**config.mk**
```make
export PLATFORM = asap7
export DESIGN_NAME = time_display_scan_flat
export DESIGN_NICKNAME = d
export VERILOG_FILES = /design/src/rtl/time_display_scan_if.sv /design/src/rtl/time_display_scan.sv /design/src/flat_wrapper.sv
export SDC_FILE = /design/constraint.sdc
export NUM_CORES = 1
export LEC_CHECK = 0
export BUFFER_PORTS_ARGS = -buffer_cell BUFx2_ASAP7_75t_R
export CORE_MARGIN = 2.5
export CORE_UTILIZATION = 65
export CORNER = WC
export CTS_BUF_LIST = BUFx8_ASAP7_75t_R
export CTS_CLUSTER_DIAMETER = 20
export CTS_CLUSTER_SIZE = 10
export DETAILED_ROUTE_END_ITERATION = 10
export HOLD_SLACK_MARGIN = 8.0
export PLACE_DENSITY = 0.95
export SYNTH_ARGS = -nofsm -noshare
export SYNTH_HDL_FRONTEND = slang
export SYNTH_SLANG_ARGS = --single-unit
```
**constraint.sdc**
```tcl
# times in ps, capacitances in fF
create_clock -name clk -period 1069 [get_ports clk]
set_clock_uncertainty 20 [all_clocks]
set_input_delay 213.8 -clock clk [delete_from_list [all_inputs] [get_ports clk]]
set_output_delay 213.8 -clock clk [all_outputs]
set_load 0.5 [all_outputs]
```
**src/rtl/time_display_scan_if.sv**
```systemverilog
// Purpose : bundles the time inputs and the multiplexed 7-segment outputs of time_display_scan.
// Ports   : hour/minute/second (BCD bytes) and blank_en come from the time source.
//           an/seg/dp/frame_done go to the display pins. The master modport is the time source and display side.
//           The slave modport is the scan block.
interface time_display_scan_if;
   logic [7:0] hour;        // BCD hours   [7:4] tens, [3:0] ones
   logic [7:0] minute;      // BCD minutes [7:4] tens, [3:0] ones
   logic [7:0] second;      // BCD seconds [7:4] tens, [3:0] ones
   logic       blank_en;    // suppress a zero hour-tens digit
   logic [5:0] an;          // digit enables, active-low, an[0] = rightmost
   logic [6:0] seg;         // segments gfedcba, active-low
   logic       dp;          // decimal point, active-low
   logic       frame_done;  // one-cycle pulse per frame wrap

   modport master (
      output hour, minute, second, blank_en,
      input  an, seg, dp, frame_done
   );

   modport slave (
      input  hour, minute, second, blank_en,
      output an, seg, dp, frame_done
   );
endinterface

```
**src/rtl/time_display_scan.sv**
```systemverilog
// Purpose : scans a BCD hh:mm:ss value onto a 6-digit common-anode 7-segment display, one digit per SCAN_DIV clocks.
// Latency : outputs update 1 clk after each scan tick. The time snapshot is taken once per frame, at the 5->0 wrap.
// Backpr. : none. Inputs are sampled freely, and the display side cannot stall the scan.
// Ports   : clk and reset are plain ports. The reset is synchronous and active-high. bus is the time_display_scan_if.slave modport.
module time_display_scan #(
   parameter int SCAN_DIV = 50000   // clk cycles each digit is held, >= 2
) (
   input  logic                 clk,
   input  logic                 reset,
   time_display_scan_if.slave   bus
);

   localparam int            PW      = $clog2(SCAN_DIV);
   localparam logic [PW-1:0] PS_LAST = PW'(SCAN_DIV - 1);

   logic [PW-1:0] ps_q;
   logic [2:0]    idx_q;
   logic [7:0]    h_q, m_q, s_q;
   logic [5:0]    an_q;
   logic [6:0]    seg_q;
   logic          dp_q;
   logic          fd_q;

   logic          tick;
   logic          wrap;
   logic [2:0]    idx_nxt;
   logic [7:0]    s_eff;
   logic [3:0]    nib;
   logic [6:0]    font;
   logic [5:0]    an_nxt;
   logic [6:0]    seg_nxt;
   logic          dp_nxt;

   always_comb begin
      tick    = (ps_q == PS_LAST);
      wrap    = tick && (idx_q == 3'd5);
      idx_nxt = wrap ? 3'd0 : idx_q + 3'd1;

      // On the wrap edge, digit 0 must show the value being captured this cycle.
      // It must not show the stale snapshot, so the live second byte is used.
      s_eff = wrap ? bus.second : s_q;

      case (idx_nxt)
         3'd0:    nib = s_eff[3:0];
         3'd1:    nib = s_eff[7:4];
         3'd2:    nib = m_q[3:0];
         3'd3:    nib = m_q[7:4];
         3'd4:    nib = h_q[3:0];
         default: nib = h_q[7:4];
      endcase

      case (nib)
         4'd0:    font = 7'h3F;
         4'd1:    font = 7'h06;
         4'd2:    font = 7'h5B;
         4'd3:    font = 7'h4F;
         4'd4:    font = 7'h66;
         4'd5:    font = 7'h6D;
         4'd6:    font = 7'h7D;
         4'd7:    font = 7'h07;
         4'd8:    font = 7'h7F;
         4'd9:    font = 7'h6F;
         default: font = 7'h00;   // non-BCD nibble shows a dark digit, and its anode stays on
      endcase

      an_nxt  = ~(6'b000001 << idx_nxt);
      seg_nxt = ~font;
      // The separator points sit after the minute-ones and hour-ones digits. They light on even seconds.
      dp_nxt  = ~(((idx_nxt == 3'd2) || (idx_nxt == 3'd4)) && !s_eff[0]);

      // Leading hour zero is blanked entirely. blank_en is taken live, not from the snapshot.
      if ((idx_nxt == 3'd5) && bus.blank_en && (h_q[7:4] == 4'd0)) begin
         an_nxt  = 6'b111111;
         seg_nxt = 7'b1111111;
      end
   end

   always_ff @(posedge clk) begin
      if (reset) begin
         ps_q  <= '0;
         idx_q <= 3'd0;
         h_q   <= 8'h00;
         m_q   <= 8'h00;
         s_q   <= 8'h00;
         an_q  <= 6'b111111;
         seg_q <= 7'b1111111;
         dp_q  <= 1'b1;
         fd_q  <= 1'b0;
      end else begin
         fd_q <= wrap;
         ps_q <= tick ? '0 : ps_q + PW'(1);
         if (tick) begin
            idx_q <= idx_nxt;
            an_q  <= an_nxt;
            seg_q <= seg_nxt;
            dp_q  <= dp_nxt;
         end
         if (wrap) begin
            h_q <= bus.hour;
            m_q <= bus.minute;
            s_q <= bus.second;
         end
      end
   end

   assign bus.an         = an_q;
   assign bus.seg        = seg_q;
   assign bus.dp         = dp_q;
   assign bus.frame_done = fd_q;

endmodule

```
**src/flat_wrapper.sv**
```systemverilog
// flat-port wrapper written by rule: the top's interface ports become plain ports
module time_display_scan_flat 
#(
   parameter int SCAN_DIV = 50000                                         
)
  (clk, reset, bus_hour, bus_minute, bus_second, bus_blank_en, bus_an, bus_seg, bus_dp, bus_frame_done);
  time_display_scan_if bus_i ();
  input  logic clk;
  input  logic reset;
  input wire logic [$bits(bus_i.hour)-1:0] bus_hour;
  input wire logic [$bits(bus_i.minute)-1:0] bus_minute;
  input wire logic [$bits(bus_i.second)-1:0] bus_second;
  input wire logic [$bits(bus_i.blank_en)-1:0] bus_blank_en;
  output wire logic [$bits(bus_i.an)-1:0] bus_an;
  output wire logic [$bits(bus_i.seg)-1:0] bus_seg;
  output wire logic [$bits(bus_i.dp)-1:0] bus_dp;
  output wire logic [$bits(bus_i.frame_done)-1:0] bus_frame_done;
  assign bus_i.hour = bus_hour;
  assign bus_i.minute = bus_minute;
  assign bus_i.second = bus_second;
  assign bus_i.blank_en = bus_blank_en;
  assign bus_an = bus_i.an;
  assign bus_seg = bus_i.seg;
  assign bus_dp = bus_i.dp;
  assign bus_frame_done = bus_i.frame_done;
  time_display_scan #(.SCAN_DIV(SCAN_DIV)) u_core (.clk(clk), .reset(reset), .bus(bus_i));
endmodule
```
# --- Word-level counts from Yosys, hierarchy flattened ---
# Memories as Yosys holds them, arrays and structs flattened.
# Cells that the tools add are included.
classes:
  add_sub_neg: 2
  n_eq_ne: 7
  shift: 1
  mux: 5
  bitwise_logic: 3
  n_reduce_logical: 9
ops:
  columns: ["op", "n"]
  rows:
  - ["case mux 4 bit (5 select lines)", 1]
  - ["adder 16 x 1 -> 16 bit (second input constant)", 1]
  - ["equality test 16 bit (second input constant)", 1]
  - ["equality test 3 bit (second input constant)", 3]
  - ["two-way mux 8 bit", 1]
  - ["two-way mux 7 bit", 1]
  - ["inverter 7 bit", 1]
  - ["equality test 3 x 2 -> 1 bit (second input constant)", 2]
  - ["two-way mux 6 bit", 1]
  - ["inverter 6 bit", 1]
  - ["<< shifter 1 x 3 -> 6 bit (first input constant)", 1]
  - ["logical AND 1 bit", 4]
  - ["zero test 4 bit", 1]
  - ["adder 3 x 1 -> 3 bit (second input constant)", 1]
  - ["equality test 3 x 1 -> 1 bit (second input constant)", 1]
  - ["zero test 3 bit", 1]
  - ["two-way mux 3 bit", 1]
  - ["OR reduction 2 bit", 1]
  - ["zero test 1 bit", 1]
  - ["logical OR 1 bit", 1]
  - ["inverter 1 bit", 1]
word_totals:
  regBits: 58
  mem_bits_ro: 112
  inputBits: 27
  output_inout_bits: 15
  n_memories: 1
memory_table:
  columns: ["memory", "depth", "word_bits", "read_ports", "rd_clocked_by_memory_dff", "wr", "line", "source"]
  rows:
  - ["(no name shown)", 16, 7, 1, 0, 0, "time_display_scan.sv:52", "case (nib)"]

# --- Logic depth before layout (Yosys ltp) ---
# Gate-level depths: netlist of the first run.
# An unclocked memory read counts as a cell.
logic_depth:
  ltp_word: 8
  mapped_depth: 11
  ltp_nobuf: 8

# --- Worst setup path after synthesis of the first run ---
# Ideal clock, no wire load.
synth_path:
  path_kind: "register -> register"
  startpoint: "reg u_core.ps_q[0]"
  endpoint: "reg u_core.h_q[7]"
  setup_time_ps: 27.6
  arrival_ps: 594.8
  required_ps: 1021.4
  setup_slack_ps: 426.7
  path_stages_with_launch: 12
  n_path_buf: 5
  period_less_slack_ps: 642.3
  path_cell_list: "DFFHQNx1 -> OR4x1 -> BUFx6f -> OR4x1 -> OR5x1 -> BUFx6f -> OR4x1 -> BUFx3 -> BUFx3 -> NAND2x1 -> OA211x2 -> BUFx2"
synth_between:
  elab_chain_len: 2
synth_rtl:
  columns: ["element", "line", "source"]
  rows:
  - ["start, declared", "time_display_scan.sv:16", "logic [PW-1:0] ps_q;"]
  - ["start signal, assigned", "time_display_scan.sv:91", "ps_q <= tick ? '0 : ps_q + PW'(1);"]
  - ["equality test 16 bit", "time_display_scan.sv:35", "tick = (ps_q == PS_LAST);"]
  - ["logical AND 1 bit", "time_display_scan.sv:36", "wrap = tick && (idx_q == 3'd5);"]
  - ["end signal, assigned", "time_display_scan.sv:99", "h_q <= bus.hour;"]
  - ["end, declared", "time_display_scan.sv:18", "logic [7:0] h_q, m_q, s_q;"]
# Every way passes these cells.
# A chain may end at the register's enable or synchronous reset.

# --- Worst setup path after layout of the first run ---
layout_path:
  startpoint: "reg u_core.ps_q[0]"
  endpoint: "reg u_core.seg_q[5], in the netlist u_core.bus.seg[5]"
layout_between:
  elab_chain_len: 8
layout_rtl:
  columns: ["element", "line", "source"]
  rows:
  - ["equality test 16 bit *", "time_display_scan.sv:35", null]
  - ["logical AND 1 bit", "time_display_scan.sv:36", null]
  - ["two-way mux 3 bit", "time_display_scan.sv:37", "idx_nxt = wrap ? 3'd0 : idx_q + 3'd1;"]
  - ["equality test 3 bit, or another cell as far along", "time_display_scan.sv:43", "case (idx_nxt)"]
  - ["case mux 4 bit (5 select lines)", "time_display_scan.sv:43", null]
  - ["memory read (16 x 7 bit)", null, null]
  - ["inverter 7 bit", "time_display_scan.sv:67", "seg_nxt = ~font;"]
  - ["two-way mux 7 bit", "time_display_scan.sv:72", "if ((idx_nxt == 3'd5) && bus.blank_en && (h_q[7:4] == 4'd0)) begin"]
  - ["end signal, assigned", "time_display_scan.sv:95", "seg_q <= seg_nxt;"]
  - ["end, declared", "time_display_scan.sv:20", "logic [6:0] seg_q;"]
# Every way passes the cells marked *; elsewhere a longest branch is shown, timed or not.

==> results of run 1 <==
## state kept, by name, summed over array words and instances, names as in the netlist
register and cells:
u_core.m_q 8, u_core.h_q 8, u_core.bus.dp 1, u_core.ps_q 16, u_core.idx_q 3, u_core.s_q 8, u_core.bus.seg 7, u_core.bus.an 6
u_core.bus.frame_done 1
## path summary, 6_finish.rpt
kind / start / depth (start not counted) / endpoint / slack, ps
min reg2reg: u_core.bus.seg[2] / 1 / u_core.bus.seg[2] / 58
max: u_core.ps_q[0] / 8 / u_core.bus.seg[5] / 300
min: u_core.bus.seg[2] / 1 / u_core.bus.seg[2] / 58
max reg2reg: u_core.ps_q[0] / 8 / u_core.bus.seg[5] / 300
## power by group through the flow
stage | Clock (uW) | Combinational (uW) | Sequential, uW
4_1_cts | 42.1 | 3.29 | 51.4
2_1_floorplan | 0 | 1.93 | 53.0
3_3_place_gp | 0 | 3.22 | 53.0
6_report | 41.8 | 3.29 | 51.4
3_5_place_dp | 0 | 3.29 | 53.0
5_1_grt | 43.7 | 3.43 | 51.4
## through the flow
step           setup slack, ps  area (um^2)  hold slack, ps  std cells  power, uW
4_1_cts                    304         48.6            58.4        441       96.8
3_3_place_gp               321         46.6            57.1        425       56.2
6_report                   300         48.6            58.0        441       96.5
2_1_floorplan              427         45.3            55.0        367       54.9
3_5_place_dp               308         46.6            58.0        425       56.3
5_1_grt                    280         48.6            61.2        441       98.5
## area by class of cell
type	instances	area (um^2)	share of cell area
multi-input cells	226	23.2	0.477
flip-flops and latches	58	16.9	0.348
repair buffers	43	3.15	0.0648
well taps	60	1.75	0.0360
inverters	38	1.66	0.0342
clock buffers	9	1.57	0.0324
clock inverters	7	0.365	0.00750
## cells by family (layout without fill, tap and decap cells)
group           Yosys count  count (layout)  share of synthesized area
buf+inv                  83              97                      0.115
xor+xnor                  5               5                     0.0177
compound gates           78              78                      0.200
simple gates            143             143                      0.294
flops                    58              58                      0.373
## synthesized netlist by cell type (all sizes together)
cell type,number
AND2,14
AND3,20
AND4,3
AND5,4
AO21,18
AO22,1
AO31,1
AO32,2
AOI21,2
AOI22,4
BUF,45
DFFHQN,58
INV,38
NAND2,42
NAND3,1
NOR2,8
NOR3,3
OA21,14
OA211,24
OA22,1
OA31,3
OAI21,5
OAI22,3
OR2,7
OR3,23
OR4,15
OR5,3
XNOR2,3
XOR2,2
## critical path, stage by stage, from the launching register on
cell and delay (ps):
DFFHQNx1 101, OR4x1 104, OR4x1 67, OR5x1 150, AO32x1 81, OR3x1 87, OA21x2 58, OR4x1 59
AND2x4 31
## layer usage
metal / vias up / GRT usage
M6: 0 / 0
M4: 32 / 0.0280
M3: 196 / 0.107
M1: 1262 / -
M5: 2 / 0.0251
M2: 1603 / 0.117
M7: - / 0
==> run summary, run 1 <==
Status: complete, no violations
# nets final: 403
Sequential share of power: 0.533
CTS tree: done
Worst skew pair latency: 74 ps
Post-CTS Hold Buffers: 0
# rows: 30
WL/cell: 1.89 um
Hpwl dp: 625 um
Fin. max-slew vios: 0
Max-cap viol count: 0
Core area: 66.9 um^2
Final setup violation count: 0
Share of the synthesized area in the top cell type: 0.373
# IOs: 42
Die footprint: 178 um^2
Synth area leaders: DFFHQNx1 (37%), NAND2x1 (8.1%), BUFx2 (6.3%)
Cell count after synthesis: 367
CP max FO: 19
Total global-route track usage: 0.0565
Yosys cell types: 32
M4 routed WL: 92 um
Syn Area/Cell: 0.123 um^2
Max Used Layer: M6
Net Switching: 19.9 uW
DIE WIDTH: 13.3 um
Worst-Margin Slew: 227 ps
Post-Syn Area: 45.3 um^2
Sequential-to-total area share from yosys stat: 0.373
Global-route wire length before repair: 1330 um
Height of the die: 13.3 um
Leading area contributor after synthesis: DFFHQNx1
Syn-to-layout area delta: 7.28%
Avg Vias per Cell: 7.02
Yosys reg bits: 58
H-tree depth: 3
DRC: 0
Final Hold Fails: 0
# resized after CTS: 0
CTS buffer count: 9
Pin count of the biggest net entering global routing: 47
Vias in the first global route: 2832
CTS max path bufs: 2
PD cells: 1990 nW/um^2
Post-layout util: 0.726
Clk pwr share: 0.433
Final min period: 769 ps
Routability cong.: 0.540
Clock Tree Root: BUFx8
I/O Buffers: 41
Grt ovf: 0
Internal power: 75.9 uW
Synthesized net count: 394
WL M2: 299 um
Final ANT Viol Nets: 0
Combinational power share: 0.034
Initial Util: 0.677
Vias after detailed routing: 3095
Max Freq: 1300 MHz
M3 wire length: 401 um
Pre-Repair DR Iteration Count: 3
Peak supply drop: 740 uV
Share of cells above drive strength 1: 0.325
Data required, critical path: 1119 ps
Most common cell after layout, fill and taps aside: DFFHQNx1
Sw frac: 0.207
Most frequent cells in the layout: DFFHQNx1 (58), INVx1 (42), NAND2x1 (42), BUFx2 (42), OA211x2 (24)
Critical Path AT: 819 ps
DR iter-0 viols: 155
Static Leakage: 0.654 uW
Layout fillers: 336
Setup repair after global routing missed its margin: false
Class of the worst hold path: flop to flop
Worst setup path class: flop to flop
Setup Buffers After CTS: 0
Antenna diode count: 0
WL final: 832 um
Yosys warning count: 1
Final TNS setup: 0 ps
Final Cycle Share: 0.719
Worst-path clk slew: 20 ps
Slew margin rel.: 0.289
Worst setup EP type: flop
Startpoint Class: flop
CTS Sinks: 58
Power figures use the tool's default switching activity.
==> run 2, diff against run 1 <==
CORE_UTILIZATION = 60   (was 65)
PLACE_DENSITY = 0.92   (was 0.95)
clock period = 780 ps   (was 1069 ps; I/O delays follow)
==> run summary, run 2 (synthesis gave the netlist of run 1 again) <==
H-tree depth: 3
Finished Layout Cells: 447
Critical Path AT: 724 ps
Initial Util: 0.626
WL/cell: 1.95 um
Final Hold Fails: 0
Share of cells above drive strength 1: 0.338
Routability cong.: 0.569
Antenna diode count: 0
Top reg by flops: u_core.ps_q
Pin count of the biggest net entering global routing: 33
Pre-Repair DR Iteration Count: 3
DRC: 0
Global-route wire length before repair: 1400 um
Vias in the first global route: 2962
CTS buffer count: 9
Core area: 72.3 um^2
Max-cap viol count: 0
Hpwl dp: 659 um
I/O Buffers: 41
CP max FO: 11
Max reg flops: 16
WL final: 871 um
DIE WIDTH: 13.7 um
Final ANT Viol Nets: 0
Clock Tree Root: BUFx8
Post-Layout Inst Area: 49.4 um^2
CTS max path bufs: 2
CTS Sinks: 58
PD cells: 2860 nW/um^2
Worst setup path class: flop to flop
# IOs: 42
Max Freq: 1480 MHz
Class of the worst hold path: flop to flop
# resized after CTS: 0
Final TNS setup: 0 ps
CTS tree: done
Total global-route track usage: 0.0562
Fin. max-slew vios: 0
Most common cell after layout, fill and taps aside: DFFHQNx1
Total power: 141 uW
Final setup violation count: 0
Setup Buffers After CTS: 0
Grt ovf: 0
Peak supply drop: 906 uV
Crit path setup slack, layout: 104 ps
DR iter-0 viols: 109
Vias after detailed routing: 3136
Worst-Margin Slew: 184 ps
Avg Vias per Cell: 7.02
# nets final: 407
Die footprint: 187 um^2
Static Leakage: 0.672 uW
Post-Place Cell Area: 47.1 um^2
Height of the die: 13.7 um
Post-CTS Hold Buffers: 0
Cells after DPL: 431
Worst setup EP type: flop
Final min period: 676 ps
Startpoint Class: flop
Data required, critical path: 828 ps
Status: complete, no violations
# rows: 31
Slew margin rel.: 0.424
Most frequent cells in the layout: DFFHQNx1 (58), BUFx2 (45), NAND2x1 (42), INVx1 (40), OA211x2 (24)
Worst-path clk slew: 19 ps
Final Cycle Share: 0.866
Syn-to-layout area delta: 9.02%
Reg2Reg Setup Slack: 104 ps
Worst skew pair latency: 74 ps
Dpl ws: 115 ps
Setup repair after global routing missed its margin: false
[run 2: cell count changes in the layout (fill, tap and decap cells not counted), sizes merged]
| cell | change |
|---|---|
| INV | -3 |
| BUF | +7 |
[run 2: metal layers]
layer / wire length, um / part of all wire / vias up / track usage
M4: 89 / 0.10 / 41 / 0.0287
M3: 431 / 0.49 / 181 / 0.113
M5: 34 / 0.039 / 0 / 0.0214
M6: 0 / 0 / 0 / 0
M2: 316 / 0.36 / 1644 / 0.111
M1: - / - / 1270 / -
M7: 0 / 0 / - / 0
[run 2: worst max-delay path: stages (launching register included)]
cell,delay [ps]
DFFHQNx1,101
OR4x1,104
OR4x1,68
OR5x1,87
AO32x1,54
OR3x1,86
OA21x2,57
OR4x1,60
AND2x4,32
[run 2: through the flow]
stage,hold WS (ps),utilization
2_1_floorplan,55.0,-
3_3_place_gp,57.1,0.651
3_5_place_dp,58.2,0.651
4_1_cts,58.5,0.683
5_1_grt,63.2,0.683
6_report,58.5,0.683
[run 2: final timing paths]
check / from / end / cells after the start
worst max-delay path: u_core.ps_q[0] / u_core.bus.seg[5] / 8
worst min-delay path: u_core.bus.seg[4] / u_core.bus.seg[4] / 1
worst max register to register: u_core.ps_q[0] / u_core.bus.seg[5] / 8
worst min register to register: u_core.bus.seg[4] / u_core.bus.seg[4] / 1
[run 2: where the power goes]
part / total (uW) / switching (uW) / internal (uW)
combinational: 4.35 / 1.83 / 2.05
sequential: 70.4 / 0.378 / 69.9
clock: 66.3 / 24.9 / 41.4
[run 2: cell type report]
cell class | count | area (um^2)
sequential | 58 | 16.9
inverter | 38 | 1.66
clock inverter | 4 | 0.204
multi-input combinational | 226 | 23.2
tap | 62 | 1.81
clock buffer | 12 | 2.10
fill | 374 | 22.9
timing repair buffer | 47 | 3.51
==> run 3, diff against run 2 <==
CORE_UTILIZATION = 40   (was 60)
PLACE_DENSITY = 0.69   (was 0.92)
==> run summary, run 3 (synthesis gave the netlist of run 1 again) <==
Total global-route track usage: 0.0450
CP max FO: 11
Final setup violation count: 0
Final Hold Fails: 0
Reg2Reg Setup Slack: 110 ps
Worst reg2reg path depth: 8
Most used cell, CP: OR4x1
Core area: 109 um^2
Layout fillers: 574
Sw frac: 0.207
CTS buffer count: 9
Global-route wire length before repair: 1420 um
Top reg by flops: u_core.ps_q
Worst-path clk slew: 21 ps
Max reg flops: 16
CTS max path bufs: 2
DR iter-0 viols: 88
M4 routed WL: 94 um
Clock Tree Root: BUFx8
I/O Buffers: 41
Net Switching: 29.1 uW
M3 wire length: 386 um
CTS tree: done
WL final: 884 um
Startpoint Class: flop
Class of the worst hold path: flop to flop
Worst skew pair latency: 75 ps
Initial Util: 0.417
PD cells: 2820 nW/um^2
# nets final: 409
Hold Slack: 57.4 ps
Static Leakage: 0.671 uW
Fin. max-slew vios: 0
WL/cell: 1.91 um
Most common cell after layout, fill and taps aside: DFFHQNx1
Height of the die: 15.6 um
Worst-Margin Slew: 147 ps
Internal power: 111 uW
Critical-path cell list: OR4x1 > OR4x1 > OR5x1 > AO32x1 > OR3x1 > OA21x2 > OR4x1 > AND2x4
Setup Buffers After CTS: 0
H-tree depth: 3
Slowest cell on crit path: OR4x1
Final ANT Viol Nets: 0
Worst setup EP type: flop
Routability cong.: 0.541
Critical Path AT: 720 ps
# rows: 38
Crit path depth: 8
Syn-to-layout area delta: 9.98%
Worst setup path class: flop to flop
Max Freq: 1490 MHz
Antenna diode count: 0
Max incr delay on CP: 102 ps
Grt ovf: 0
Final TNS setup: 0 ps
Top delay family on crit path: simple AND/OR/NAND/NOR gates
Sequential share of power: 0.501
# resized after CTS: 0
Avg Vias per Cell: 6.57
Clk pwr share: 0.468
DRC: 0
Crit. Startpoint: u_core.ps_q[0]
Reg2Reg Launch Point: u_core.ps_q[0]
Share of cells above drive strength 1: 0.346
Data required, critical path: 830 ps
CTS Sinks: 58
R2r endpoint: u_core.bus.seg[5]
Final min period: 670 ps
Post-CTS Hold Buffers: 0
Combinational power share: 0.031
Die footprint: 245 um^2
# IOs: 42
Critical Path Sink: u_core.bus.seg[5]
Max-cap viol count: 0
Vias after detailed routing: 3042
Vias in the first global route: 2866
Final Cycle Share: 0.859
Peak supply drop: 1080 uV
WL M2: 363 um
Setup repair after global routing missed its margin: false
Pin count of the biggest net entering global routing: 33
Hold path cells: 1
Dpl ws: 115 ps
Crit path setup slack, layout: 110 ps
Pre-Repair DR Iteration Count: 3
WP buf/inv: 0
DIE WIDTH: 15.6 um
Post-layout util: 0.459
Slew margin rel.: 0.539
Hpwl dp: 670 um
Status: complete, no violations
Most frequent cells in the layout: DFFHQNx1 (58), BUFx2 (48), NAND2x1 (42), INVx1 (38), OA211x2 (24)
==> run 3: changes by cell type in the layout (fill, tap and decap cells not counted) <==
cell,change
INVx4,+1
BUFx2,+3
BUFx8,-1
INVx3,+1
INVx1,-2
BUFx6f,-1
INVx2,+1
==> run 3: final cells by class <==
| type | instances | area [um^2] | area share |
|---|---|---|---|
| flip-flops and latches | 58 | 16.9 | 0.340 |
| repair buffers | 49 | 3.59 | 0.0720 |
| inverters | 38 | 1.66 | 0.0334 |
| multi-input cells | 226 | 23.2 | 0.465 |
| clock inverters | 5 | 0.335 | 0.00673 |
| well taps | 76 | 2.22 | 0.0445 |
| clock buffers | 11 | 1.92 | 0.0386 |
==> run 3: how the worst min path moves through the flow <==
stage | from | end | slack (ps)
floorplan | u_core.bus.seg[4] | u_core.bus.seg[4] | 55
global placement | u_core.bus.seg[2] | u_core.bus.seg[2] | 57
detailed placement | u_core.bus.seg[2] | u_core.bus.seg[2] | 58
CTS | u_core.bus.seg[2] | u_core.bus.seg[2] | 58
global route | u_core.bus.seg[2] | u_core.bus.seg[2] | 60
finish | u_core.bus.seg[2] | u_core.bus.seg[2] | 57
==> run 3: per-layer routing <==
layer | up-vias | part of all wire | global-route usage
M7 | - | 0 | 0
M6 | 0 | 0 | 0
M5 | 0 | 0.044 | 0.0166
M4 | 29 | 0.11 | 0.0305
M3 | 127 | 0.44 | 0.0779
M2 | 1612 | 0.41 | 0.0973
M1 | 1274 | - | -
==> run 3: through the flow <==
stage | instances | area, um^2 | power [uW]
5_1_grt | 463 | 49.8 | 144
4_1_cts | 463 | 49.8 | 142
3_5_place_dp | 447 | 47.5 | 77.0
2_1_floorplan | 367 | 45.3 | 75.0
3_3_place_gp | 447 | 47.5 | 76.9
6_report | 463 | 49.8 | 141
==> run 3: power groups by stage <==
stage | registers [uW] | clock network [uW] | logic, uW
floorplan | 72.6 | 0 | 2.45
global placement | 72.6 | 0 | 4.31
detailed placement | 72.6 | 0 | 4.34
CTS | 70.4 | 66.9 | 4.34
global route | 70.3 | 69.3 | 4.54
finish | 70.4 | 65.8 | 4.33
==> run 3: worst reg2reg max path, stage delays in order (launching register included) <==
cell and delay [ps]:
DFFHQNx1 102, OR4x1 103, OR4x1 68, OR5x1 82, AO32x1 53, OR3x1 88, OA21x2 60, OR4x1 59
AND2x4 31
